`src/rtl/periph_bus_arbiter_if.sv`:
```
`default_nettype none
// ============================================================================
// periph_bus_arbiter_if : requester-side and peripheral-side signal bundle
// Rev 1.0
// ============================================================================
interface periph_bus_arbiter_if #(
    parameter int ADDR_W = 32,
    parameter int DATA_W = 32
);
    localparam int MASK_W = DATA_W / 8;

    logic              m0_req;
    logic              m0_wr;
    logic [MASK_W-1:0] m0_mask;
    logic [ADDR_W-1:0] m0_addr;
    logic [DATA_W-1:0] m0_wdata;
    logic              m0_ack;
    logic [DATA_W-1:0] m0_rdata;
    logic              m0_err;

    logic              m1_req;
    logic              m1_wr;
    logic [MASK_W-1:0] m1_mask;
    logic [ADDR_W-1:0] m1_addr;
    logic [DATA_W-1:0] m1_wdata;
    logic              m1_ack;
    logic [DATA_W-1:0] m1_rdata;
    logic              m1_err;

    logic              s_req;
    logic              s_wr;
    logic [MASK_W-1:0] s_mask;
    logic [ADDR_W-1:0] s_addr;
    logic [DATA_W-1:0] s_wdata;
    logic              s_ack;
    logic [DATA_W-1:0] s_rdata;

    // Arbiter as the target of both requesters
    modport slave (
        input  m0_req, m0_wr, m0_mask, m0_addr, m0_wdata,
        input  m1_req, m1_wr, m1_mask, m1_addr, m1_wdata,
        output m0_ack, m0_rdata, m0_err,
        output m1_ack, m1_rdata, m1_err
    );

    // Arbiter as the single initiator toward the peripheral
    modport master (
        output s_req, s_wr, s_mask, s_addr, s_wdata,
        input  s_ack, s_rdata
    );
endinterface

`default_nettype wire

```
`src/rtl/periph_bus_arbiter.sv`:
```
`default_nettype none
// ============================================================================
// periph_bus_arbiter : two-master round-robin arbiter for one peripheral port.
// Optional watchdog via `define PERIPH_ARB_TIMEOUT_EN.         Rev 1.0
// ============================================================================
module periph_bus_arbiter #(
    parameter int ADDR_W         = 32,
    parameter int DATA_W         = 32,
    parameter int TIMEOUT_CYCLES = 16
) (
    input wire                   clk,
    input wire                   rst_n,
    periph_bus_arbiter_if.slave  req_bus,
    periph_bus_arbiter_if.master per_bus
);
    localparam int MASK_W = DATA_W / 8;

    typedef enum logic [1:0] {
        ST_IDLE = 2'd0,
        ST_BUSY = 2'd1,
        ST_DONE = 2'd2
    } state_t;

    if (TIMEOUT_CYCLES < 1) begin : g_timeout_range_check
        $error("periph_bus_arbiter: TIMEOUT_CYCLES must be >= 1");
    end

    state_t            state_q,      state_d;
    logic              grant_id_q,   grant_id_d;
    logic              last_grant_q, last_grant_d;
    logic              s_wr_q,       s_wr_d;
    logic [MASK_W-1:0] s_mask_q,     s_mask_d;
    logic [ADDR_W-1:0] s_addr_q,     s_addr_d;
    logic [DATA_W-1:0] s_wdata_q,    s_wdata_d;
    logic [DATA_W-1:0] rdata_q,      rdata_d;

`ifdef PERIPH_ARB_TIMEOUT_EN
    localparam int CNT_W = $clog2(TIMEOUT_CYCLES + 1);
    logic [CNT_W-1:0]  cnt_q,        cnt_d;
    logic              err_q,        err_d;
`endif

    logic any_req;
    logic winner;
    logic ack0;
    logic ack1;

    // Under contention the master not granted last wins; a lone request wins outright
    always_comb begin
        any_req = req_bus.m0_req | req_bus.m1_req;
        if (req_bus.m0_req && req_bus.m1_req) begin
            winner = ~last_grant_q;
        end else begin
            winner = req_bus.m1_req;
        end
    end

    always_comb begin
        state_d      = state_q;
        grant_id_d   = grant_id_q;
        last_grant_d = last_grant_q;
        s_wr_d       = s_wr_q;
        s_mask_d     = s_mask_q;
        s_addr_d     = s_addr_q;
        s_wdata_d    = s_wdata_q;
        rdata_d      = rdata_q;
`ifdef PERIPH_ARB_TIMEOUT_EN
        cnt_d        = cnt_q;
        err_d        = err_q;
`endif
        case (state_q)
            ST_IDLE: begin
                if (any_req) begin
                    state_d      = ST_BUSY;
                    grant_id_d   = winner;
                    last_grant_d = winner;
                    if (winner) begin
                        s_wr_d    = req_bus.m1_wr;
                        s_mask_d  = req_bus.m1_mask;
                        s_addr_d  = req_bus.m1_addr;
                        s_wdata_d = req_bus.m1_wdata;
                    end else begin
                        s_wr_d    = req_bus.m0_wr;
                        s_mask_d  = req_bus.m0_mask;
                        s_addr_d  = req_bus.m0_addr;
                        s_wdata_d = req_bus.m0_wdata;
                    end
`ifdef PERIPH_ARB_TIMEOUT_EN
                    cnt_d = '0;
`endif
                end
            end
            ST_BUSY: begin
                if (per_bus.s_ack) begin
                    state_d = ST_DONE;
                    rdata_d = per_bus.s_rdata;
`ifdef PERIPH_ARB_TIMEOUT_EN
                    err_d   = 1'b0;
`endif
                end
`ifdef PERIPH_ARB_TIMEOUT_EN
                else begin
                    // A late s_ack on the final cycle is caught by the branch above
                    cnt_d = cnt_q + CNT_W'(1);
                    if (cnt_d == CNT_W'(TIMEOUT_CYCLES)) begin
                        state_d = ST_DONE;
                        rdata_d = '0;
                        err_d   = 1'b1;
                    end
                end
`endif
            end
            ST_DONE: begin
                state_d = ST_IDLE;
            end
            default: begin
                state_d = ST_IDLE;
            end
        endcase
    end

    always_ff @(posedge clk) begin
        if (!rst_n) begin
            state_q      <= ST_IDLE;
            grant_id_q   <= 1'b0;
            last_grant_q <= 1'b1;
            s_wr_q       <= 1'b0;
            s_mask_q     <= '0;
            s_addr_q     <= '0;
            s_wdata_q    <= '0;
            rdata_q      <= '0;
`ifdef PERIPH_ARB_TIMEOUT_EN
            cnt_q        <= '0;
            err_q        <= 1'b0;
`endif
        end else begin
            state_q      <= state_d;
            grant_id_q   <= grant_id_d;
            last_grant_q <= last_grant_d;
            s_wr_q       <= s_wr_d;
            s_mask_q     <= s_mask_d;
            s_addr_q     <= s_addr_d;
            s_wdata_q    <= s_wdata_d;
            rdata_q      <= rdata_d;
`ifdef PERIPH_ARB_TIMEOUT_EN
            cnt_q        <= cnt_d;
            err_q        <= err_d;
`endif
        end
    end

    assign ack0 = (state_q == ST_DONE) && !grant_id_q;
    assign ack1 = (state_q == ST_DONE) &&  grant_id_q;

    assign per_bus.s_req   = (state_q == ST_BUSY);
    assign per_bus.s_wr    = s_wr_q;
    assign per_bus.s_mask  = s_mask_q;
    assign per_bus.s_addr  = s_addr_q;
    assign per_bus.s_wdata = s_wdata_q;

    assign req_bus.m0_ack   = ack0;
    assign req_bus.m1_ack   = ack1;
    assign req_bus.m0_rdata = ack0 ? rdata_q : '0;
    assign req_bus.m1_rdata = ack1 ? rdata_q : '0;

`ifdef PERIPH_ARB_TIMEOUT_EN
    assign req_bus.m0_err = ack0 & err_q;
    assign req_bus.m1_err = ack1 & err_q;
`else
    assign req_bus.m0_err = 1'b0;
    assign req_bus.m1_err = 1'b0;
`endif

endmodule

`default_nettype wire

```
`src/flat_wrapper.sv`:
```
// flat-port wrapper written by rule: the top's interface ports become plain ports
module periph_bus_arbiter_flat 
#(
    parameter int ADDR_W         = 32,
    parameter int DATA_W         = 32,
    parameter int TIMEOUT_CYCLES = 16
)
  (clk, rst_n, req_bus_m0_req, req_bus_m0_wr, req_bus_m0_mask, req_bus_m0_addr, req_bus_m0_wdata, req_bus_m1_req, req_bus_m1_wr, req_bus_m1_mask, req_bus_m1_addr, req_bus_m1_wdata, req_bus_m0_ack, req_bus_m0_rdata, req_bus_m0_err, req_bus_m1_ack, req_bus_m1_rdata, req_bus_m1_err, per_bus_s_req, per_bus_s_wr, per_bus_s_mask, per_bus_s_addr, per_bus_s_wdata, per_bus_s_ack, per_bus_s_rdata);
  periph_bus_arbiter_if #(.ADDR_W(ADDR_W), .DATA_W(DATA_W)) req_bus_i ();
  periph_bus_arbiter_if #(.ADDR_W(ADDR_W), .DATA_W(DATA_W)) per_bus_i ();
  input wire clk;
  input wire rst_n;
  input wire logic [$bits(req_bus_i.m0_req)-1:0] req_bus_m0_req;
  input wire logic [$bits(req_bus_i.m0_wr)-1:0] req_bus_m0_wr;
  input wire logic [$bits(req_bus_i.m0_mask)-1:0] req_bus_m0_mask;
  input wire logic [$bits(req_bus_i.m0_addr)-1:0] req_bus_m0_addr;
  input wire logic [$bits(req_bus_i.m0_wdata)-1:0] req_bus_m0_wdata;
  input wire logic [$bits(req_bus_i.m1_req)-1:0] req_bus_m1_req;
  input wire logic [$bits(req_bus_i.m1_wr)-1:0] req_bus_m1_wr;
  input wire logic [$bits(req_bus_i.m1_mask)-1:0] req_bus_m1_mask;
  input wire logic [$bits(req_bus_i.m1_addr)-1:0] req_bus_m1_addr;
  input wire logic [$bits(req_bus_i.m1_wdata)-1:0] req_bus_m1_wdata;
  output wire logic [$bits(req_bus_i.m0_ack)-1:0] req_bus_m0_ack;
  output wire logic [$bits(req_bus_i.m0_rdata)-1:0] req_bus_m0_rdata;
  output wire logic [$bits(req_bus_i.m0_err)-1:0] req_bus_m0_err;
  output wire logic [$bits(req_bus_i.m1_ack)-1:0] req_bus_m1_ack;
  output wire logic [$bits(req_bus_i.m1_rdata)-1:0] req_bus_m1_rdata;
  output wire logic [$bits(req_bus_i.m1_err)-1:0] req_bus_m1_err;
  output wire logic [$bits(per_bus_i.s_req)-1:0] per_bus_s_req;
  output wire logic [$bits(per_bus_i.s_wr)-1:0] per_bus_s_wr;
  output wire logic [$bits(per_bus_i.s_mask)-1:0] per_bus_s_mask;
  output wire logic [$bits(per_bus_i.s_addr)-1:0] per_bus_s_addr;
  output wire logic [$bits(per_bus_i.s_wdata)-1:0] per_bus_s_wdata;
  input wire logic [$bits(per_bus_i.s_ack)-1:0] per_bus_s_ack;
  input wire logic [$bits(per_bus_i.s_rdata)-1:0] per_bus_s_rdata;
  assign req_bus_i.m0_req = req_bus_m0_req;
  assign req_bus_i.m0_wr = req_bus_m0_wr;
  assign req_bus_i.m0_mask = req_bus_m0_mask;
  assign req_bus_i.m0_addr = req_bus_m0_addr;
  assign req_bus_i.m0_wdata = req_bus_m0_wdata;
  assign req_bus_i.m1_req = req_bus_m1_req;
  assign req_bus_i.m1_wr = req_bus_m1_wr;
  assign req_bus_i.m1_mask = req_bus_m1_mask;
  assign req_bus_i.m1_addr = req_bus_m1_addr;
  assign req_bus_i.m1_wdata = req_bus_m1_wdata;
  assign req_bus_m0_ack = req_bus_i.m0_ack;
  assign req_bus_m0_rdata = req_bus_i.m0_rdata;
  assign req_bus_m0_err = req_bus_i.m0_err;
  assign req_bus_m1_ack = req_bus_i.m1_ack;
  assign req_bus_m1_rdata = req_bus_i.m1_rdata;
  assign req_bus_m1_err = req_bus_i.m1_err;
  assign per_bus_s_req = per_bus_i.s_req;
  assign per_bus_s_wr = per_bus_i.s_wr;
  assign per_bus_s_mask = per_bus_i.s_mask;
  assign per_bus_s_addr = per_bus_i.s_addr;
  assign per_bus_s_wdata = per_bus_i.s_wdata;
  assign per_bus_i.s_ack = per_bus_s_ack;
  assign per_bus_i.s_rdata = per_bus_s_rdata;
  periph_bus_arbiter #(.ADDR_W(ADDR_W), .DATA_W(DATA_W), .TIMEOUT_CYCLES(TIMEOUT_CYCLES)) u_core (.clk(clk), .rst_n(rst_n), .req_bus(req_bus_i), .per_bus(per_bus_i));
endmodule
```
`config.mk`:
```
export PLATFORM = ihp-sg13g2
export DESIGN_NAME = periph_bus_arbiter_flat
export DESIGN_NICKNAME = d
export VERILOG_FILES = /design/src/rtl/periph_bus_arbiter_if.sv /design/src/rtl/periph_bus_arbiter.sv /design/src/flat_wrapper.sv
export SDC_FILE = /design/constraint.sdc
export NUM_CORES = 1
export LEC_CHECK = 0
export ABC_AREA = 1
export BUFFER_PORTS_ARGS = -buffer_cell sg13g2_buf_2
export CORE_MARGIN = 35
export CORE_UTILIZATION = 45
export DETAILED_ROUTE_END_ITERATION = 12
export GPL_TIMING_DRIVEN = 1
export PLACE_DENSITY = 0.91
export SYNTH_ARGS = -nofsm -noshare
export SYNTH_HDL_FRONTEND = slang
export SYNTH_SLANG_ARGS = --single-unit
```
`constraint.sdc`:
```
create_clock -name clk -period 0.9 [get_ports clk]
set_clock_uncertainty 0.15 [all_clocks]
set_input_delay 0.045 -clock clk [delete_from_list [all_inputs] [get_ports clk]]
set_output_delay 0.045 -clock clk [all_outputs]
set_load 0.02 [all_outputs]
```
-- Yosys cells after proc, flatten, opt, wreduce, memory -nomap -nowiden
Index checks and enable logic that the tools add are counted.
- register bits after elaboration: 105
- input port bits: 175
- output and inout bits: 138
- word-level logic and storage cells: 32
- eq/ne operators: 4
- multiplexer cells: 10
- bitwise gates (word level): 2
- reductions and logical operators: 8
- operators with widths (kind ; number):
    $mux W32 ; 4
    $reduce_and A2 Y1 ; 3
    $mux W2 ; 2
    $mux W4 ; 1
    $ne A2 B1 Y1 const B ; 2
    $pmux W2 S2 ; 1
    $logic_and A1 B1 Y1 ; 3
    $eq A2 B1 Y1 const B ; 1
    $eq A2 B2 Y1 const B ; 1
    $logic_not A2 Y1 ; 1
    $mux W1 ; 2
    $logic_not A1 Y1 ; 1
    $not A1 Y1 ; 1
    $or A1 B1 Y1 ; 1

-- Depth between registers and ports, before layout
Gate-level depths: netlist (run 1).
- depth after elaboration: 3
- gate-level depth with buffers: 9
- mapped depth without buffers: 6

-- Worst setup path after synthesis (run 1)
Ideal clock, no wire load.
- kind: flip-flop to flip-flop
- start point: reg u_core.state_q[1]
- end point: reg u_core.s_wdata_q[10], in the netlist u_core.per_bus.s_wdata[10]
- library setup time: 0.120 ns
- arrival: 0.703 ns
- required time: 0.630 ns
- slack: -0.073 ns
- stages on the path, launching flop included: 10
- path buffers: 3
- cell sequence: dfrbpq_1 -> inv_1 -> nand2_1 -> nor2_2 -> buf_8 -> buf_16 -> buf_16 -> nand2_2 -> nor2b_2 -> nor2_1
- cells in the longest elaborated chain, start to end: 2
- ends and longest elaborated chain (element ; RTL line ; text):
    start: declaration ; periph_bus_arbiter.sv:28 ; state_t state_q, state_d;
    start signal: assignment ; periph_bus_arbiter.sv:137 ; state_q <= state_d;
    $logic_not A2 Y1 ; periph_bus_arbiter.sv:71 ; case (state_q)
    $reduce_and A2 Y1 (no line) ; - ;
    end signal: assignment ; periph_bus_arbiter.sv:143 ; s_wdata_q <= s_wdata_d;
    end: declaration ; periph_bus_arbiter.sv:34 ; logic [DATA_W-1:0] s_wdata_q, s_wdata_d;
No other way between the ends.
A chain may end at the register's enable or synchronous reset.

-- Final worst setup path (run 1)
- start point: reg u_core.state_q[0]
- end point: out req_bus_m0_rdata[7]
- cells in the longest elaborated chain, start to end: 3
- ends and longest elaborated chain (element ; RTL line ; text):
    $eq A2 B2 Y1 ; periph_bus_arbiter.sv:152 ; assign ack0 = (state_q == ST_DONE) && !grant_id_q;
    $logic_and A1 B1 Y1 ; periph_bus_arbiter.sv:152 ;
    $mux W32 ; periph_bus_arbiter.sv:163 ; assign req_bus.m0_rdata = ack0 ? rdata_q : '0;
    end: declaration ; flat_wrapper.sv:24 ; output wire logic [$bits(req_bus_i.m0_rdata)-1:0] req_bus_m0_rdata;
No other way between the ends.

==> results_dict.tcl, run 1 <==
set metrics [dict create \
    end_kind "primary output" \
    gp_congestion 0.607 \
    rows 41 \
    slew_viol_final 0 \
    power_density_mw_per_mm2 692 \
    grtUsageTotal 0.145 \
    max_slew.worst_pin.slew_ns 0.239 \
    coreArea_mm2 0.0249 \
    critPathLaunchType "flop" \
    insertion_delay_ns 0.30 \
    rsz0062_at_grt "true" \
    fin_crit_ns 1.49 \
    metal2_length_mm 30.9 \
    wirelength_mm 68.8 \
    cts_max_path_buffers 2 \
    max-slew-margin-rel 0.905 \
    outcome "finished with violations" \
    final.setup.worst_slack_ns -0.594 \
    worstPathMaxFanout 5 \
    instances_no_fill 1522 \
    drtPass1Iterations 5 \
    ant_nets 0 \
    leakage_nw 482 \
    netlist_area_mm2 0.0117 \
    area_growth_pct 97.8 \
    max_cap_violations 0 \
    vias 10100 \
    fmax_ghz 0.669 \
    die_area_mm2 0.0534 \
    io_pins 313 \
    critPathArrivalTime_ns 1.30 \
    violations "max-fanout violations, negative setup slack" \
    vdd_drop_max_mv 16.5 \
    syn_avg_cell_area_um2 14.5 \
    grt_pass1_vias 9176 \
    grt_pass1_wl_mm 84.6 \
    clkTransAtPathRegs_ns 0.03 \
    required_ns 0.70 \
    netlist_instances 805 \
    grt_max_degree 17 \
    wl_metal4_mm 13.8 \
    finalCritPeriodShare 1.66 \
    die_x_um 231 \
    well_tap_count 0 \
    ys.warnings.count 1 \
    clkSinkCount 105 \
    worstSetupPathType "flop to primary output" \
    drv_fanout 1 \
    ys_types 24 \
    tns_ns -72.39 \
    htree_levels 4 \
    via_per_inst 6.63 \
    dpl.cell_count 1293 \
    wl_metal3_mm 23.9 \
    overflow 0 \
    final_area_mm2 0.0231 \
    placed_cell_area_mm2 0.0160 \
    cts_buffers 17 \
    wl_per_cell_um 45.2 \
    hpwl_mm 31.9 \
    hold_slack_ns 0.0926 \
    fp.dieH_um 231 \
    drt_iter0_markers 1327 \
    fin_util 0.926 \
    antenna_found_initial 0 \
    diodes 0 \
    setup_viol 172 \
    finalHoldViolations 0 \
    port_buffers 310 \
    drc_errors 0 \
    worstHoldPathType "primary input to flop" \
    cts_tree "done" \
    seq_area_frac_synth 0.441 \
    ys_ff_latch 105 \
    start_util 0.468 \
    cts-root-buf "buf_8" \
    drive_gt1_frac 0.484 \
    nets 1684 \
]
[flip-flops by register name, summed over array words and instances, names as in the netlist]
| signal | cells |
|---|---|
| u_core.rdata_q | 32 |
| u_core.per_bus.s_mask | 4 |
| u_core.per_bus.s_wr | 1 |
| u_core.per_bus.s_addr | 32 |
| u_core.state_q | 2 |
| u_core.per_bus.s_wdata | 32 |
| u_core.last_grant_q | 1 |
| u_core.grant_id_q | 1 |
[final cells by class]
| cell class | count | area, µm² |
|---|---|---|
| clock buffer | 25 | 807 |
| clock inverter | 7 | 38.1 |
| fill | 470 | 1850 |
| inverter | 40 | 283 |
| multi-input combinational | 592 | 5890 |
| sequential | 105 | 5150 |
| tie | 107 | 777 |
| timing repair buffer | 646 | 10100 |
[critical path: stages (launching register included)]
cell      delay, ns
dfrbpq_1       0.18
inv_2          0.05
buf_8          0.08
nand2_2        0.08
nor2_2         0.11
inv_4          0.10
buf_8          0.10
buf_16         0.07
nor2_2         0.10
buf_8          0.11
[timing repair]
action	in CTS	in global routing
pin swaps	101	54
endpoints found under the hold margin	105	0
gates resized for setup	254	88
endpoints found under the setup margin	172	172
setup buffers	18	13
hold buffers	179	0
[synth_stat cells]
master,count,area share
nor3_2,5,0.0070
a21oi_1,1,0.00078
o21ai_1,69,0.054
tielo,1,0.00062
dfrbpq_1,105,0.44
nand2_1,114,0.071
tiehi,1,0.00062
inv_2,4,0.0025
buf_1,17,0.011
buf_8,16,0.032
nand3_1,70,0.054
buf_16,11,0.043
inv_4,1,0.00093
nor2_2,4,0.0037
buf_4,9,0.011
nor2b_1,39,0.030
nor2_1,198,0.12
buf_2,13,0.010
nor3_1,27,0.021
inv_1,35,0.016
a21oi_2,1,0.0012
nor2b_2,31,0.034
nand2b_2,1,0.0012
nand2_2,32,0.030
[power by group]
part           switching (mW)  total, mW  internal, mW
sequential              0.246       7.13          6.88
combinational            2.17       4.43          2.26
clock                    1.61       4.40          2.79
[metal layers]
metal	global-route usage	share of wire
Metal3	0.177	0.35
Metal5	0	0.0024
Metal2	0.377	0.45
Metal4	0.0547	0.20
[per-stage QoR]
step           worst slack, ns  power (mW)
2_1_floorplan          -0.0717        8.71
3_3_place_gp            -0.166        9.57
3_5_place_dp            -0.226        9.65
4_1_cts                 -0.436        15.1
5_1_grt                 -0.628        16.3
6_report                -0.594        16.0
[worst paths after layout]
kind / startpoint / end / slack, ns / depth (start not counted)
max reg2reg: u_core.state_q[0] / u_core.rdata_q[9] / -0.44 / 9
max: u_core.state_q[0] / req_bus_m0_rdata[7] / -0.59 / 9
min: rst_n / u_core.per_bus.s_mask[1] / 0.09 / 5
min reg2reg: u_core.rdata_q[28] / u_core.rdata_q[28] / 0.18 / 2
[placed cells by master, fill, tap and decap left out, drive strengths merged]
cell type | synthesis | final
buf | 66 | 492
nor2 | 202 | 202
dlygate4sd3 | 0 | 179
nand2 | 146 | 146
tiehi | 1 | 105
dfrbpq | 105 | 105
nand3 | 70 | 70
nor2b | 70 | 70
o21ai | 69 | 69
inv | 40 | 47
nor3 | 32 | 32
a21oi | 2 | 2
tielo | 1 | 2
nand2b | 1 | 1
[kinds of logic (layout without fill, tap and decap cells)]
family | count (synthesis) | after routing | synth area share
compound gates | 71 | 71 | 0.0557
buf+inv | 106 | 718 | 0.127
flops | 105 | 105 | 0.441
other cells | 2 | 107 | 0.00124
simple gates | 521 | 521 | 0.375
Power figures use the tool's default switching activity.
==> run 2, diff against run 1 <==
Settings changed: CELL_PAD_IN_SITES_DETAIL_PLACEMENT from default to 1, CELL_PAD_IN_SITES_GLOBAL_PLACEMENT from default to 1, CORE_UTILIZATION 45 to 33, PLACE_DENSITY 0.91 to 0.9.
==> run 2 against run 1 <==
The run still ends with max-fanout violations, negative setup slack unresolved. Register-to-register slack better by 0.04 ns. Combinational power is 5.4% lower. Worst hold slack worse by 0.046 ns. Via count is 9.6% lower.
==> results_dict.tcl, run 2 (synthesized netlist as in run 1, its figures left out) <==
set metrics [dict create \
    worstHoldPathType "primary input to flop" \
    most-common-layout-cells "buf_2 (272), dlygate4sd3_1 (174), buf_8 (110)" \
    port_buffers 310 \
    cpLargestDelayFamily "buffers and inverters" \
    well_tap_count 0 \
    drtPass1Iterations 4 \
    drc_errors 0 \
    rsz0062_at_grt "true" \
    worstPathMaxFanout 5 \
    cts_tree "done" \
    layout_commonest_cell "buf_2" \
    crit_top_cell "buf_8" \
    nets 1668 \
    die_x_um 258 \
    final_area_mm2 0.0225 \
    outcome "finished with violations" \
    cp_cell_sequence "inv_2 > buf_2 > nand2_2 > nor2b_2 > inv_4 > buf_8 > buf_16 > nor2_2 > buf_8" \
    coreArea_mm2 0.0348 \
    cts-root-buf "buf_8" \
    insertion_delay_ns 0.30 \
    wirelength_mm 66.1 \
    max-slew-margin-rel 0.918 \
    fmax_ghz 0.713 \
    fp.dieH_um 258 \
    grtUsageTotal 0.116 \
    max_slew.worst_pin.slew_ns 0.204 \
    rows 49 \
    die_area_mm2 0.0666 \
    use_metal3 0.160 \
    power_density_mw_per_mm2 693 \
    via_per_inst 6.05 \
    max_cap_violations 0 \
    required_ns 0.70 \
    final.setup.worst_slack_ns -0.503 \
    start_util 0.336 \
    drv_fanout 1 \
    critPathArrivalTime_ns 1.21 \
    tns_ns -57.57 \
    vdd_drop_max_mv 11.8 \
    grt_pass1_vias 8929 \
    wl_per_cell_um 43.9 \
    drive_gt1_frac 0.458 \
    drt_iter0_markers 900 \
    cp_slowest_cell "dfrbpq_1" \
    cts_buffers 17 \
    fin_crit_ns 1.40 \
    slew_viol_final 0 \
    grt_max_degree 17 \
    rrSetupSlack_ns -0.40 \
    grt_most_used_layer "Metal2" \
    gp_congestion 0.627 \
    antenna_found_initial 1 \
    violations "max-fanout violations, negative setup slack" \
    fillCellCount 2180 \
    overflow 0 \
    metal2_usage 0.308 \
    post-place-ws_ns -0.244 \
    end_kind "primary output" \
    placed_cell_area_mm2 0.0161 \
    grt.metal4_usage 0.0152 \
    hpwl_mm 35.5 \
    cp.buffers_inverters 6 \
    vias 9116 \
    grt_pass1_wl_mm 82.8 \
    cts_max_path_buffers 2 \
    clkTransAtPathRegs_ns 0.03 \
    ant_nets 0 \
    area_growth_pct 93.2 \
    worstSetupPathType "flop to primary output" \
    htree_levels 4 \
    finalHoldViolations 0 \
    setup_viol 172 \
    io_pins 313 \
    finalCritPeriodShare 1.56 \
    finalPower_mw 15.6 \
    clkSinkCount 105 \
    crit_path_max_incr_delay_ns 0.17 \
    leakage_nw 866 \
    critPathLaunchType "flop" \
]
run 2: layer usage:
layer	vias to the layer above	wire (µm)	share of wire
Metal2	4644	35400	0.54
Metal4	2	5400	0.082
Metal1	3906	-	-
Metal5	-	38	0.00057
Metal3	564	25200	0.38
run 2: final timing paths:
path                    endpoint                from  depth (start not counted)
min            u_core.grant_id_q      req_bus_m1_req                          5
max reg2reg   u_core.rdata_q[22]   u_core.state_q[0]                         10
min reg2reg   u_core.rdata_q[13]  u_core.rdata_q[13]                          2
max          req_bus_m1_rdata[2]   u_core.state_q[0]                          9
run 2: cell type report:
cell class,count,area [µm²],area share
tie cells,107,777,0.0345
clock buffers,25,807,0.0358
flip-flops and latches,105,5150,0.228
repair buffers,630,9790,0.434
multi-input cells,592,5710,0.253
inverters,40,276,0.0122
clock inverters,7,38.1,0.00169
diodes,1,5.44,0.000241
run 2: stage by stage:
step / utilization / std cells / hold slack [ns]
detailed placement: 0.463 / 1283 / 0.0897
global route: 0.648 / 1507 / 0.0348
CTS: 0.634 / 1497 / 0.0109
floorplan: - / 910 / 0.0171
finish: 0.648 / 1507 / 0.0463
global placement: 0.462 / 1282 / 0.0865
run 2: power breakdown:
group          internal, mW  total [mW]  switching [mW]
Combinational          2.15        4.19            2.04
Sequential             6.88        7.10           0.217
Clock                  2.79        4.33            1.54
Total                  11.8        15.6            3.80
run 2: worst reg2reg max path, delay by kind of cell, from the launching register on:
family,cells,stage delay (ns)
AND/OR/NAND/NOR,4,0.41
buffers and inverters,6,0.43
flip-flops,1,0.18
run 2: what timing repair did:
| item | CTS | global route |
|---|---|---|
| hold buffers | 174 | 0 |
| setup buffers | 9 | 13 |
| hold endpoints to repair | 104 | 0 |
| gates resized for setup | 214 | 71 |
| pin swaps | 85 | 15 |
| setup endpoints to repair | 172 | 172 |
